[config.mk]
export PLATFORM = ihp-sg13g2
export DESIGN_NAME = mix_columns
export DESIGN_NICKNAME = d
export VERILOG_FILES = /design/src/rtl/aes_pkg.sv /design/src/rtl/mix_column_word.sv /design/src/rtl/mix_columns.sv
export SDC_FILE = /design/constraint.sdc
export NUM_CORES = 1
export LEC_CHECK = 0
export ABC_AREA = 1
export BUFFER_PORTS_ARGS = -buffer_cell sg13g2_buf_2
export CORE_AREA = 20 20 267 270
export CTS_CLUSTER_DIAMETER = 50
export CTS_CLUSTER_SIZE = 6
export DETAILED_ROUTE_END_ITERATION = 16
export DIE_AREA = 0 0 287 290
export PLACE_DENSITY = 0.79
export RECOVER_POWER = 100
export SLEW_MARGIN = 10
export SYNTH_ARGS = -nofsm -noshare
export SYNTH_HDL_FRONTEND = slang
export SYNTH_SLANG_ARGS = --single-unit
[constraint.sdc]
create_clock -name clk -period 1.4 [get_ports clk]
set_input_delay 0.14 -clock clk [delete_from_list [all_inputs] [get_ports clk]]
set_output_delay 0.14 -clock clk [all_outputs]
set_load 0.05 [all_outputs]
[src/rtl/aes_pkg.sv]
// Shared AES datapath definitions: state geometry and GF(2^8) constant multipliers.
package aes_pkg;

    localparam int unsigned STATE_W  = 128;
    localparam int unsigned COL_W    = 32;
    localparam int unsigned BYTE_W   = 8;
    localparam int unsigned NUM_COLS = STATE_W / COL_W;
    localparam int unsigned NUM_ROWS = COL_W / BYTE_W;

    localparam logic [BYTE_W-1:0] GF_POLY = 8'h1B;

    // Multiply by x modulo x^8+x^4+x^3+x+1.
    function automatic logic [BYTE_W-1:0] xtime(input logic [BYTE_W-1:0] x);
        return {x[6:0], 1'b0} ^ (x[7] ? GF_POLY : 8'h00);
    endfunction

    // Multiply by one of the MixColumns coefficients {1,2,3,9,b,d,e}.
    // Built from an xtime chain (2x, 4x, 8x) plus XOR; any other code passes x through.
    function automatic logic [BYTE_W-1:0] gf_mul_const(input logic [BYTE_W-1:0] x,
                                                       input logic [3:0]        c);
        logic [BYTE_W-1:0] x2;
        logic [BYTE_W-1:0] x4;
        logic [BYTE_W-1:0] x8;
        logic [BYTE_W-1:0] r;
        x2 = xtime(x);
        x4 = xtime(x2);
        x8 = xtime(x4);
        case (c)
            4'h2:    r = x2;
            4'h3:    r = x2 ^ x;
            4'h9:    r = x8 ^ x;
            4'hB:    r = x8 ^ x2 ^ x;
            4'hD:    r = x8 ^ x4 ^ x;
            4'hE:    r = x8 ^ x4 ^ x2;
            default: r = x;
        endcase
        return r;
    endfunction

endpackage

[src/rtl/mix_column_word.sv]
// Combinational MixColumns / InvMixColumns on one 32-bit column.
// Ports:
//   inv       - 0 = forward MixColumns, 1 = InvMixColumns
//   col       - input column, row 0 in bits [31:24]
//   col_mix_c - transformed column, same byte order
module mix_column_word
    import aes_pkg::*;
(
    input  logic             inv,
    input  logic [COL_W-1:0] col,
    output logic [COL_W-1:0] col_mix_c
);

    // Both matrices are circulant: row r uses the base row rotated right by r,
    // so the coefficient for input byte j of output row r is base[(j - r) mod 4].
    function automatic logic [3:0] coef_sel(input logic mode, input logic [1:0] k);
        logic [3:0] c;
        if (mode) begin
            case (k)
                2'd0:    c = 4'hE;
                2'd1:    c = 4'hB;
                2'd2:    c = 4'hD;
                default: c = 4'h9;
            endcase
        end else begin
            case (k)
                2'd0:    c = 4'h2;
                2'd1:    c = 4'h3;
                default: c = 4'h1;
            endcase
        end
        return c;
    endfunction

    logic [BYTE_W-1:0] a [NUM_ROWS];
    logic [BYTE_W-1:0] b [NUM_ROWS];

    // Split column into bytes, row 0 most significant.
    always_comb begin
        for (int j = 0; j < int'(NUM_ROWS); j++) begin
            a[j] = col[COL_W-1-BYTE_W*j -: BYTE_W];
        end
    end

    // Matrix-vector product over GF(2^8).
    always_comb begin
        for (int r = 0; r < int'(NUM_ROWS); r++) begin
            b[r] = '0;
            for (int j = 0; j < int'(NUM_ROWS); j++) begin
                b[r] = b[r] ^ gf_mul_const(a[j], coef_sel(inv, 2'(j - r)));
            end
        end
    end

    assign col_mix_c = {b[0], b[1], b[2], b[3]};

endmodule

[src/rtl/mix_columns.sv]
// Registered AES MixColumns / InvMixColumns stage, one state per cycle, one-cycle latency.
// Ports:
//   clk       - rising-edge clock
//   rst_n     - asynchronous active-low reset
//   in_valid  - state_in / inv valid this cycle
//   inv       - 0 = MixColumns, 1 = InvMixColumns
//   state_in  - 128-bit input state, byte 0 in bits [127:120]
//   out_valid - state_out holds a new result this cycle
//   state_out - transformed state, held while no new input arrives
module mix_columns
    import aes_pkg::*;
(
    input  logic               clk,
    input  logic               rst_n,
    input  logic               in_valid,
    input  logic               inv,
    input  logic [STATE_W-1:0] state_in,
    output logic               out_valid,
    output logic [STATE_W-1:0] state_out
);

    logic [STATE_W-1:0] mixed_c;

    // Four independent column transforms; column c sits at bits [127-32c -: 32].
    for (genvar c = 0; c < int'(NUM_COLS); c++) begin : g_col
        mix_column_word u_col (
            .inv       (inv),
            .col       (state_in[STATE_W-1-COL_W*c -: COL_W]),
            .col_mix_c (mixed_c[STATE_W-1-COL_W*c -: COL_W])
        );
    end

    // Output register: capture on valid, otherwise hold data and drop valid.
    always_ff @(posedge clk or negedge rst_n) begin
        if (!rst_n) begin
            out_valid <= 1'b0;
            state_out <= '0;
        end else begin
            out_valid <= in_valid;
            if (in_valid) begin
                state_out <= mixed_c;
            end
        end
    end

endmodule

# ---- Word level (Yosys, flattened, before mapping)
# Cells that the tools add are included.
dict set report totals {
  ff_bits 129
  inputBits 132
  word_cells 350
}
dict set report op_classes {
  eq_ne 24
  mux 116
  n_bitwise 208
}
# op count
set ops {}
lappend ops {{8-bit case mux with 6 select lines} 64}
lappend ops {{8-bit bitwise XOR} 206}
lappend ops {{5-bit two-way mux} 48}
lappend ops {{4-bit == test (second input constant)} 16}
lappend ops {{4-bit by 2-bit == test with 1-bit output (second input constant)} 8}
lappend ops {{4-bit two-way mux} 4}
lappend ops {{8-bit by 5-bit bitwise XOR with 8-bit output} 2}

# ---- Longest topological paths before layout
# Gate-level depths: netlist of run 1.
dict set report logic_depth {
  depth_word 12
  ltp_mapped 16
  depth_no_buf 15
}

# ---- By module
# From an unflattened synthesis of run 1, not the netlist that was laid out.
dict set report hier_totals {
  cells_unflattened 2903
  area_unflattened_um2 35843.2
}
# module n_inst cells_per_inst area_each_um2 seq_area_each_um2
set by_module_without_submodules {}
lappend by_module_without_submodules {mix_column_word 4 590 6237.8 0.0}
lappend by_module_without_submodules {mix_columns 1 543 10891.8 6319.6}

# ---- Least setup slack after synthesis of run 1
# No wires, ideal clock.
dict set report synth_path {
  kind {input port to flip-flop}
  startpoint {input inv}
  endpoint {register state_out[73]}
  t_arrival_ns 1.225
  t_required_ns 1.274
  setup_slack_ns 0.048
  stages 11
  path_buffers 6
  path_cell_list {buf_1 -> buf_4 -> buf_8 -> buf_8 -> buf_2 -> buf_4 -> nand2_1 -> xnor2_1 -> xor2_1 -> xnor2_1 -> a21oi_1}
}
dict set report synth_via {
  elab_chain_cells 6
}
# element line_no
set synth_rtl {}
lappend synth_rtl {{from (decl)} mix_columns.sv:16} ;# input logic inv,
lappend synth_rtl {{4-bit two-way mux} mix_column_word.sv:18} ;# if (mode) begin
lappend synth_rtl {{4-bit == test or 4-bit by 2-bit == test with 1-bit output (tied branches)} aes_pkg.sv:28} ;# case (c)
lappend synth_rtl {{8-bit case mux with 6 select lines} aes_pkg.sv:28}
lappend synth_rtl {{8-bit bitwise XOR (2 in series)} mix_column_word.sv:50} ;# b[r] = b[r] ^ gf_mul_const(a[j], coef_sel(inv, 2'(j - r)));
lappend synth_rtl {{8-bit bitwise XOR (*)} mix_column_word.sv:50}
lappend synth_rtl {{to (signal assigned)} mix_columns.sv:41} ;# state_out <= mixed_c;
lappend synth_rtl {{to (decl)} mix_columns.sv:19} ;# output logic [STATE_W-1:0] state_out
# Every way passes the cells marked *; elsewhere a longest branch is shown, timed or not.
# A chain may end at the register's enable or synchronous reset.

# ---- Worst setup path in the final report of run 1
dict set report layout_path {
  startpoint {input inv}
  endpoint {register state_out[44]}
}
# Same word-level chain as after synthesis.

==> summary.md, run 1 <==
| Metric | Value |
|---|---|
| Run status | `complete, but fails checks` |
| Violated checks | `fanout limit` |
| TritonCTS clock tree | `done` |
| Count of synthesis-stage warnings from yosys | `1` |
| Area delta synth->final | `15.00%` |
| Power per unit of standard cell area | `a little under 600 nW/um^2` |
| Sum of net half-perimeters after detailed placement | `between 70000 and 80000 um` |
| WP data required | `about 1.7 ns` |
| H-tree depth | `5` |
| Mapped Cells | `between 2000 and 3000` |
| Post-DR vias/cell | `between 5 and 6` |
| RSZ-0062 raised after global routing | `false` |
| Number of fillers in the final layout | `roughly 3300` |
| CORE AREA | `about 61000 um^2` |
| Vias in the first global route | `approximately 19000` |
| Seq/Total Area, Yosys | `between 10% and 20%` |
| Hold Crit Endpoint | `state_out[83]$_DFFE_PN0P_` |
| Crit path DAT | `1.58 ns` |
| Number of buffers between clock root and the deepest sink | `3` |
| Rel. slew slack | `a little under nine tenths` |
| Max-fanout violation count | `1` |
| Type of the setup path with the least slack | `primary input to flop` |
| Placer Congestion | `0.5446` |
| Share of the clock period used by the worst path after layout | `a little over nine tenths` |
| Fmax achieved | `about 760 MHz` |
| Iter 0 DRT Violations | `roughly 1600` |
| TritonRoute pass-1 iters | `7` |
| Most frequently used flop master after synthesis | `sg13g2_dfrbpq_1` |
| Worst Reg2Reg Path Length in Cells | `2` |
| Critical path startpoint category | `primary input` |
| Class of the tightest hold or removal check | `primary input to flop` |
| Initial antenna violation count | `0` |
| Area enclosed by the die boundary | `roughly 83000 um^2` |
| Clock latency reported for the late side of the worst-skew pair | `around 0.38 ns` |
| Most area-hungry cell type in the Yosys netlist | `sg13g2_xnor2_1` |
| Max Transition Viols Final | `0` |
| Total leakage power | `~1600 nW` |
| Minimum clock period after layout | `~1.3 ns` |
| Most used standard cell by instance count after synthesis | `sg13g2_xnor2_1` |
| Width of the chip | `roughly 290 um` |
| Total Routed Length | `~88000 um` |
| Startpoint of the lowest-slack hold path | `state_in[67]` |
| Global-route wire length before repair | `about 140000 um` |
| Root Buffer Master | `sg13g2_buf_8` |
| Critical path endpoint category | `flop` |
| Number of maximum-capacitance violations | `0` |
| # placed instances | `about 3300` |
| Slack of the worst reg-to-reg path | `about 0.93 ns` |
| Largest net degree at the start of global routing | `17` |
| Average wire per cell in the routed design | `26.41 um` |
| Endpoints failing hold | `0` |
| Total of flip-flops plus latches after synthesis | `between 100 and 150` |
| Clock skew after layout | `0 ns` |
| Post-synth top cells | `757 x sg13g2_xnor2_1, 624 x sg13g2_nand2_1, 209 x sg13g2_nand3_1` |
| I/O pins | `around 260` |
| Crit Reg-Reg Endpoint | `state_out[99]$_DFFE_PN0P_` |
| CTS Buf Count | `49` |
| DRC Markers | `0` |
| Reg clk slew, reported paths | `around 0.030 ns` |
| Num rows | `between 60 and 70` |
| Count of cells along the worst hold path | `5` |
| GR Overflow Total | `0` |
| Count of antenna-violating nets left after detailed routing | `0` |
| R2r startpoint | `state_out[99]$_DFFE_PN0P_` |
| Top area cells in the synthesized netlist | `sg13g2_xnor2_1 33%, sg13g2_dfrbpq_1 19%, sg13g2_nand2_1 13%` |
| Syn nets | `approximately 2900` |
| Actual transition at the worst max-transition pin | `approximately 0.37 ns` |
| Fraction of final layout cells with drive strength greater than 1 | `a little under a tenth` |
| All-layer global routing usage | `13.81%` |
| Setup_tns | `0 ns` |
| Antenna diode count | `0` |
| Critical path fanouts, max | `8` |
| Setup violators final | `0` |
| Share of the core filled with cells | `64.01%` |
| Average cell area after synthesis | `12.22 um^2` |
| Count of non-filler cells in the finished layout | `3336` |
| Combined area of all synthesized cells | `about 34000 um^2` |
| Maximum VDD drop | `between 10 and 15 mV` |
| Clock net sink count | `~130` |
| Vias | `about 20000` |
| Layout Nets | `3469` |
| Count of input and output buffers | `260` |
| Number of distinct library cell variants in the gate-level netlist after synthesis | `27` |
| Well tap count | `0` |
| Hold_ws | `about 0.12 ns` |
| Die boundary height | `slightly below 300 um` |
| Starting Density | `a little under three fifths` |
| Synth top area share | `32.57%` |
critical path, cell delays in order:
cell	delay, ns
sg13g2_buf_2	0.10
sg13g2_buf_8	0.11
sg13g2_buf_8	0.07
sg13g2_buf_1	0.20
sg13g2_buf_1	0.18
sg13g2_nand2_2	0.14
sg13g2_nand2_1	0.08
sg13g2_nand2b_1	0.10
sg13g2_nand2_1	0.07
sg13g2_nand2_1	0.06
sg13g2_nand2b_2	0.04
sg13g2_nand2_1	0.05
sg13g2_nand2b_1	0.04
sg13g2_nand3_1	0.14
sg13g2_nand2_2	0.05
stage by stage:
step	worst slack (ns)	instance area, um^2	total power, mW
5_1_grt	0.009742	38800	23.73
6_report	0.08538	38800	22.55
4_1_cts	0.09605	39300	22.97
2_1_floorplan	0.04849	33740	14.82
3_3_place_gp	-0.07759	37770	17.62
3_5_place_dp	-0.3216	37780	17.91
layout make-up:
type	count	area (um^2)	area share [%]
clock buffers	49	1504	3.877
flip-flops and latches	129	6320	16.29
multi-input cells	2254	24090	62.09
clock inverters	1	5.443	0.01403
inverters	170	943.5	2.432
repair buffers	733	5937	15.30
flip-flops by register name (all words and copies together), names as in the netlist:
register,cells
state_out,128
out_valid,1
power breakdown:
group	total, mW	internal [mW]	switching (mW)
clock	4.95	3.39	1.56
combinational	10.4	3.63	6.81
sequential	7.17	6.73	0.434
total	22.6	13.8	8.80
cells by family (layout without fill, tap and decap cells):
kind of cell	after synthesis	in the layout	synth area share [%]
compound gates	256	256	6.948
simple gates	1104	1104	26.03
xor+xnor	894	894	38.46
buf+inv	379	953	9.831
flops	129	129	18.73
layer usage:
layer / share of wire (%) / wire [um] / up-vias / GRT usage (%)
Metal1: - / - / 9762 / -
Metal2: 50 / 44010 / 9086 / 34.96
Metal3: 42 / 36980 / 1069 / 21.01
Metal4: 8.0 / 7015 / 10 / 0.6334
Metal5: 0.11 / 97 / - / 0
timing repair:
action                                  4_1_cts  5_1_grt
resized for setup                             0        1
setup buffers                                 0        0
hold endpoints to repair                      1        0
endpoints found under the setup margin        0        3
hold buffers                                  1        0
cell usage in the layout (no fill, tap or decap), drive strengths merged, types with 3 or more instances in the layout:
master / count
nor2: 139
xnor2: 757
inv: 171
nand3: 209
buf: 781
nand3b: 6
xor2: 137
and2: 3
o21ai: 104
nand2: 681
nand4: 3
a21oi: 148
nand2b: 61
dfrbpq: 129
a22oi: 3
how the worst max path moves through the flow:
stage	from	slack [ns]	depth (start not counted)	endpoint
global placement	state_in[47]	-0.08	10	state_out[37]$_DFFE_PN0P_
floorplan	inv	0.05	11	state_out[73]$_DFFE_PN0P_
detailed placement	inv	-0.32	12	state_out[36]$_DFFE_PN0P_
global route	inv	0.01	15	state_out[44]$_DFFE_PN0P_
CTS	inv	0.1	12	state_out[36]$_DFFE_PN0P_
finish	inv	0.09	15	state_out[44]$_DFFE_PN0P_
Note: power is estimated with default switching activity, not from simulation.
==> inputs of run 2 (changes only) <==
CORE_AREA = 18 18 263 266   (was 20 20 267 270)
CTS_BUF_LIST = sg13g2_buf_4 sg13g2_buf_8   (was unset)
DIE_AREA = 0 0 281 284   (was 0 0 287 290)
PLACE_DENSITY = 0.8   (was 0.79)
TNS_END_PERCENT = 5   (was unset)
==> run 2 against run 1 <==
Compared with the run above: the run still ends with fanout limit unresolved; fmax fell by 0.24%; wire length is 0.60% lower; register-to-register slack lost 0.02 ns; power decreased by 4.5%; combinational power about the same; via count decreased by 0.18%; critical path type unchanged; largest power group unchanged.
==> summary.md, run 2 (synthesis gave the netlist of run 1 again) <==
| Metric | Value |
|---|---|
| Post-DR vias/cell | `5.966 (-0.12%)` |
| Initial antenna violation count | `0 (unchanged)` |
| Average wire per cell in the routed design | `26.27 um (-0.54%)` |
| Cell-internal power | `12.93 mW (-6.0%)` |
| DRT Metal2 WL | `43790 um (-0.52%)` |
| Clock power share | `18.3% (-3.7 points)` |
| Critical path fanouts, max | `5 (-3)` |
| WP data required | `1.59 ns (-0.07 ns)` |
| Width of the chip | `281 um (-2.1%)` |
| Global-route wire length before repair | `133300 um (-1.4%)` |
| Root Buffer Master | `sg13g2_buf_8` |
| Area enclosed by the die boundary | `79800 um^2 (-4.1%)` |
| All-layer global routing usage | `14.18% (+0.37 points)` |
| Share of the clock period used by the worst path after layout | `94.12% (+0.22 points)` |
| Net switching power figure | `8.612 mW (-2.1%)` |
| Layout Nets | `3467 (-0.058%)` |
| Power per unit of standard cell area | `559.0 nW/um^2 (-3.8%)` |
| Top library cells by usage in the layout, fill and taps aside | `757 x sg13g2_xnor2_1, 637 x sg13g2_nand2_1, 532 x sg13g2_buf_1` |
| Type of the setup path with the least slack | `primary input to flop` |
| Total Routed Length | `87580 um (-0.60%)` |
| GR Overflow Total | `0 (unchanged)` |
| Max-fanout violation count | `1 (unchanged)` |
| Share of the core filled with cells | `64.18% (+0.18 points)` |
| Antenna diode count | `0 (unchanged)` |
| Largest net degree at the start of global routing | `17 (unchanged)` |
| Run status | `complete, but fails checks` |
| Class of the tightest hold or removal check | `primary input to flop` |
| Max Transition Viols Final | `0 (unchanged)` |
| Maximum VDD drop | `11.90 mV (+4.0%)` |
| Num rows | `65 (unchanged)` |
| Number of buffers between clock root and the deepest sink | `3 (unchanged)` |
| Max layer used | `Metal5` |
| CORE AREA | `60030 um^2 (-0.97%)` |
| RSZ-0062 raised after global routing | `false` |
| Violated checks | `fanout limit` |
| Switching part of the total | `39.98% (+0.97 points)` |
| Total leakage power | `1573 nW (-1.7%)` |
| Vias | `19890 (-0.18%)` |
| Number of maximum-capacitance violations | `0 (unchanged)` |
| Critical path endpoint category | `flop` |
| H-tree depth | `5 (unchanged)` |
| Setup violators final | `0 (unchanged)` |
| Setup_tns | `0 ns (unchanged)` |
| Routed Metal3 length | `35360 um (-4.4%)` |
| Reg clk slew, reported paths | `0.02 ns (about the same)` |
| Largest registers ranked by flip-flop count | `state_out x128, out_valid x1` |
| TritonCTS clock tree | `done` |
| Vias in the first global route | `19080 (-1.2%)` |
| TritonRoute pass-1 iters | `5 (-2)` |
| Number of buffers inserted by post-CTS setup repair | `0 (unchanged)` |
| Iter 0 DRT Violations | `1790 (+13%)` |
| Die boundary height | `284 um (-2.1%)` |
| CTS Buf Count | `49 (unchanged)` |
| Comb power frac | `48.3% (+2.0 points)` |
| Placer Congestion | `0.5631 (+3.4%)` |
| Starting Density | `56.20% (+0.55 points)` |
| Critical path startpoint category | `primary input` |
| Largest reg by FF count | `state_out` |
| Crit path DAT | `1.51 ns (-0.07 ns)` |
| Sequential group share of total power | `33.4% (+1.6 points)` |
| Endpoints failing hold | `0 (unchanged)` |
| Actual transition at the worst max-transition pin | `0.3611 ns (-0.01028 ns)` |
| Area delta synth->final | `14.20%` |
| Routed length on Metal4 | `8226 um (+17%)` |
| Well tap count | `0 (unchanged)` |
| Clock skew after layout | `0 ns (unchanged)` |
| Number of buffers added to fix hold violations after cts | `0 (-1)` |
| Sum of net half-perimeters after detailed placement | `73050 um (-0.40%)` |
| Resized Gates After CTS | `0 (unchanged)` |
| Count of input and output buffers | `260 (unchanged)` |
| Largest register FFs | `128 (unchanged)` |
| Fmax achieved | `758.9 MHz (-0.24%)` |
| I/O pins | `261 (unchanged)` |
| Clock latency reported for the late side of the worst-skew pair | `0.32 ns (-0.06 ns)` |
| Count of antenna-violating nets left after detailed routing | `0 (unchanged)` |
| Commonest non-fill, non-tap cell in the layout | `sg13g2_xnor2_1` |
| Minimum clock period after layout | `1.318 ns (+0.003122 ns)` |
| Clock net sink count | `129 (unchanged)` |
| Fraction of final layout cells with drive strength greater than 1 | `9.178% (+0.095 points)` |
| Rel. slew slack | `85.60% (+0.41 points)` |
| DRC Markers | `0 (unchanged)` |
==> run 2: per-stage QoR <==
| step | cell area, um^2 | total power, mW | hold WS [ns] | instances | setup slack (ns) |
|---|---|---|---|---|---|
| 6_report | 38530 | 21.54 | 0.1619 | 3334 | 0.08226 |
| 3_5_place_dp | 37860 | 17.90 | 0.2832 | 3284 | -0.2123 |
| 3_3_place_gp | 37850 | 17.60 | 0.2805 | 3283 | -0.06654 |
| 5_1_grt | 38530 | 22.67 | 0.1662 | 3334 | 0.02176 |
| 2_1_floorplan | 33740 | 14.82 | 0.1722 | 2762 | 0.04849 |
| 4_1_cts | 39020 | 21.92 | 0.1064 | 3334 | 0.1556 |
==> run 2: worst paths after layout <==
check | to | start | slack [ns] | cells past startpoint
setup reg to reg | state_out[50]$_DFFE_PN0P_ | state_out[50]$_DFFE_PN0P_ | 0.91 | 2
setup / recovery | state_out[76]$_DFFE_PN0P_ | state_in[95] | 0.08 | 12
min in group asynchronous | state_out[39]$_DFFE_PN0P_ | rst_n | 0.44 | 2
hold / removal | out_valid$_DFF_PN0_ | in_valid | 0.16 | 2
hold reg to reg | state_out[43]$_DFFE_PN0P_ | state_out[43]$_DFFE_PN0P_ | 0.29 | 2
max in group asynchronous | state_out[103]$_DFFE_PN0P_ | rst_n | 0.32 | 4
==> run 2: final cells by class <==
| type | instances | area [um^2] |
|---|---|---|
| Clock inverter | 1 | 5.443 |
| Multi-Input combinational cell | 2254 | 24060 |
| Clock buffer | 49 | 1156 |
| Inverter | 170 | 943.5 |
| Sequential cell | 129 | 6320 |
| Timing Repair Buffer | 731 | 6049 |
| Fill cell | 3246 | 21500 |
==> run 2: power groups by stage <==
stage	clock network, mW	registers [mW]	logic [mW]
3_3_place_gp	0	7.21	10.4
5_1_grt	4.16	7.30	11.2
6_report	3.94	7.19	10.4
4_1_cts	3.96	7.22	10.7
2_1_floorplan	0	9.37	5.44
3_5_place_dp	0	7.24	10.7
==> run 2: worst max-delay path, stage by stage <==
cell and delay (ns):
sg13g2_buf_2 0.07, sg13g2_buf_2 0.12, sg13g2_inv_1 0.05, sg13g2_nand2_1 0.07, sg13g2_nand2_1 0.06, sg13g2_nand2_1 0.08, sg13g2_nand2_2 0.08, sg13g2_nand2_1 0.17
sg13g2_a22oi_1 0.15, sg13g2_xor2_1 0.26, sg13g2_xnor2_1 0.17, sg13g2_a21oi_1 0.08
==> run 2: per-layer routing <==
layer | up-vias | global-route usage, %
Metal1 | 9751 | -
Metal2 | 8919 | 37.01
Metal3 | 1188 | 20.71
Metal4 | 33 | 0.9817
Metal5 | - | 0
==> inputs of run 3 (changes only) <==
RECOVER_POWER = 50   (was 100)
==> run 3 against run 2 <==
Compared with the run above: the flow still finishes with violations (fanout limit); wire length grew 0.10%; cell count stayed put; register-to-register slack hardly changed; utilization is 0.55 points higher; sequential cell count unchanged; clock power is essentially flat; combinational power about the same; sequential share of layout area shrank 0.14 points; worst hold slack gained 0.0057 ns; setup slack improved by 0.054 ns.
==> summary.md, run 3 (synthesis gave the netlist of run 1 again) <==
| Metric | Value |
|---|---|
| Placed cell areas | `37860 um^2 (unchanged)` |
| Fmax achieved | `791.3 MHz (+4.3%)` |
| Average wire per cell in the routed design | `26.29 um (+0.10%)` |
| H-tree depth | `5 (unchanged)` |
| Num rows | `65 (unchanged)` |
| TritonCTS clock tree | `done` |
| Number of fillers in the final layout | `3178 (-2.1%)` |
| Startpoint of the lowest-slack hold path | `in_valid` |
| Total Routed Length | `87660 um (+0.10%)` |
| Largest registers ranked by flip-flop count | `state_out x128, out_valid x1` |
| Commonest non-fill, non-tap cell in the layout | `sg13g2_xnor2_1` |
| Die boundary height | `284 um (unchanged)` |
| # placed instances | `3284 (unchanged)` |
| Fraction of final layout cells with drive strength greater than 1 | `12.39% (+3.2 points)` |
| Type of the setup path with the least slack | `primary input to flop` |
| Crit path DAT | `1.47 ns (-0.04 ns)` |
| Slack of the worst reg-to-reg path | `0.90 ns (about the same)` |
| RSZ-0062 raised after global routing | `false` |
| Width of the chip | `281 um (unchanged)` |
| Global-route wire length before repair | `133300 um (unchanged)` |
| Setup violators final | `0 (unchanged)` |
| Max-fanout violation count | `1 (unchanged)` |
| Number of buffers between clock root and the deepest sink | `3 (unchanged)` |
| Worst Reg2Reg Path Length in Cells | `2 (unchanged)` |
| Maximum VDD drop | `10.54 mV (-11%)` |
| Design area | `38860 um^2 (+0.85%)` |
| Run status | `complete, but fails checks` |
| Violated checks | `fanout limit` |
| Post-DR vias/cell | `5.981 (+0.25%)` |
| Iter 0 DRT Violations | `1758 (-1.8%)` |
| Critical path fanouts, max | `8 (+3)` |
| Starting Density | `56.20% (unchanged)` |
| I/O pins | `261 (unchanged)` |
| GR Overflow Total | `0 (unchanged)` |
| Max Transition Viols Final | `0 (unchanged)` |
| R2r startpoint | `state_out[50]$_DFFE_PN0P_` |
| Initial antenna violation count | `0 (unchanged)` |
| Rel. slew slack | `85.58% (about the same)` |
| Count of input and output buffers | `260 (unchanged)` |
| Antenna diode count | `0 (unchanged)` |
| Number of buffers inserted by post-CTS setup repair | `0 (unchanged)` |
| Count of cells along the worst hold path | `2 (unchanged)` |
| Vias in the first global route | `19080 (unchanged)` |
| Area enclosed by the die boundary | `79800 um^2 (unchanged)` |
| Number of maximum-capacitance violations | `0 (unchanged)` |
| WP data required | `1.61 ns (+0.02 ns)` |
| Hold Crit Endpoint | `out_valid$_DFF_PN0_` |
| Root Buffer Master | `sg13g2_buf_8` |
| Clock latency reported for the late side of the worst-skew pair | `0.32 ns (about the same)` |
| Count of non-filler cells in the finished layout | `3334 (unchanged)` |
| Reg clk slew, reported paths | `0.03 ns (about the same)` |
| Placer Congestion | `0.5631 (unchanged)` |
| Layout Nets | `3467 (unchanged)` |
| Count of antenna-violating nets left after detailed routing | `0 (unchanged)` |
| Well tap count | `0 (unchanged)` |
| Largest register FFs | `128 (unchanged)` |
| CORE AREA | `60030 um^2 (unchanged)` |
| Minimum clock period after layout | `1.264 ns (-0.05400 ns)` |
| All-layer global routing usage | `14.18% (unchanged)` |
| Resized Gates After CTS | `0 (unchanged)` |
| Actual transition at the worst max-transition pin | `0.3617 ns (+0.0005438 ns)` |
| Clock skew after layout | `0 ns (unchanged)` |
| Sum of net half-perimeters after detailed placement | `73050 um (unchanged)` |
| Critical path startpoint category | `primary input` |
| Critical path endpoint category | `flop` |
| Endpoints failing hold | `0 (unchanged)` |
| Number of buffers added to fix hold violations after cts | `0 (unchanged)` |
| Crit Reg-Reg Endpoint | `state_out[50]$_DFFE_PN0P_` |
| CTS Buf Count | `49 (unchanged)` |
| Vias | `19940 (+0.25%)` |
| Total leakage power | `1573 nW (about the same)` |
| Top library cells by usage in the layout, fill and taps aside | `757 x sg13g2_xnor2_1, 624 x sg13g2_nand2_1, 439 x sg13g2_buf_1` |
| Share of the clock period used by the worst path after layout | `90.27% (-3.9 points)` |
| Class of the tightest hold or removal check | `primary input to flop` |
| Power per unit of standard cell area | `559.7 nW/um^2 (+0.11%)` |
| Largest net degree at the start of global routing | `17 (unchanged)` |
| Clock net sink count | `129 (unchanged)` |
| Area delta synth->final | `15.17%` |
| DRC Markers | `0 (unchanged)` |
| Largest reg by FF count | `state_out` |
| TritonRoute pass-1 iters | `5 (unchanged)` |
[run 3: cell count changes in the layout (fill, tap and decap cells not counted)]
cell,before,now
sg13g2_buf_1,532,439
sg13g2_nand2_1,637,624
sg13g2_nand2_2,44,57
sg13g2_buf_4,17,24
sg13g2_buf_2,162,243
sg13g2_buf_8,69,74
sg13g2_inv_1,163,162
sg13g2_inv_2,7,8
[run 3: worst max-delay path, stage by stage]
cell            delay (ns)
sg13g2_buf_2          0.12
sg13g2_buf_8          0.12
sg13g2_buf_2          0.13
sg13g2_buf_8          0.09
sg13g2_buf_1          0.14
sg13g2_buf_1          0.12
sg13g2_nand3_1        0.16
sg13g2_xor2_1         0.15
sg13g2_nand2_1        0.09
sg13g2_nand3_1        0.05
sg13g2_nand3_1        0.10
sg13g2_nand2_1        0.05
[run 3: worst max path at each step]
stage / endpoint / depth (start not counted) / from
final: state_out[75]$_DFFE_PN0P_ / 12 / inv
after global routing: state_out[75]$_DFFE_PN0P_ / 12 / inv
after CTS: state_out[75]$_DFFE_PN0P_ / 13 / inv
after detailed placement: state_out[75]$_DFFE_PN0P_ / 13 / inv
after global placement: state_out[121]$_DFFE_PN0P_ / 10 / inv
after floorplan: state_out[73]$_DFFE_PN0P_ / 11 / inv
[run 3: final cells by class]
type / count / area, um^2 / share of cell area [%]
multi-input combinational: 2254 / 24100 / 62.03
timing repair buffer: 731 / 6329 / 16.29
clock buffer: 49 / 1156 / 2.974
clock inverter: 1 / 5.443 / 0.01401
inverter: 170 / 945.3 / 2.433
sequential: 129 / 6320 / 16.26
[run 3: layer usage]
metal	track usage (%)	wire length [um]	vias up	share of wire [%]
Metal1	-	-	9755	-
Metal2	37.01	44070	8995	50
Metal3	20.71	35480	1164	40
Metal4	0.9817	7908	26	9.0
Metal5	0	207	-	0.24
[run 3: power by group]
group / switching [mW] / internal, mW
registers: 0.463 / 6.74
clock network: 1.37 / 2.56
logic: 6.80 / 3.82
[run 3: per-stage QoR]
stage | utilization (%) | setup WS (ns) | setup TNS (ns) | total power [mW] | hold slack (ns)
2_1_floorplan | - | 0.04849 | 0 | 14.82 | 0.1722
3_3_place_gp | 63.05 | -0.06654 | -0.5716 | 17.60 | 0.2805
3_5_place_dp | 63.06 | -0.2123 | -3.007 | 17.90 | 0.2832
4_1_cts | 65.00 | 0.1556 | 0 | 21.92 | 0.1064
5_1_grt | 64.73 | 0.04123 | 0 | 22.87 | 0.1662
6_report | 64.73 | 0.1363 | 0 | 21.75 | 0.1676
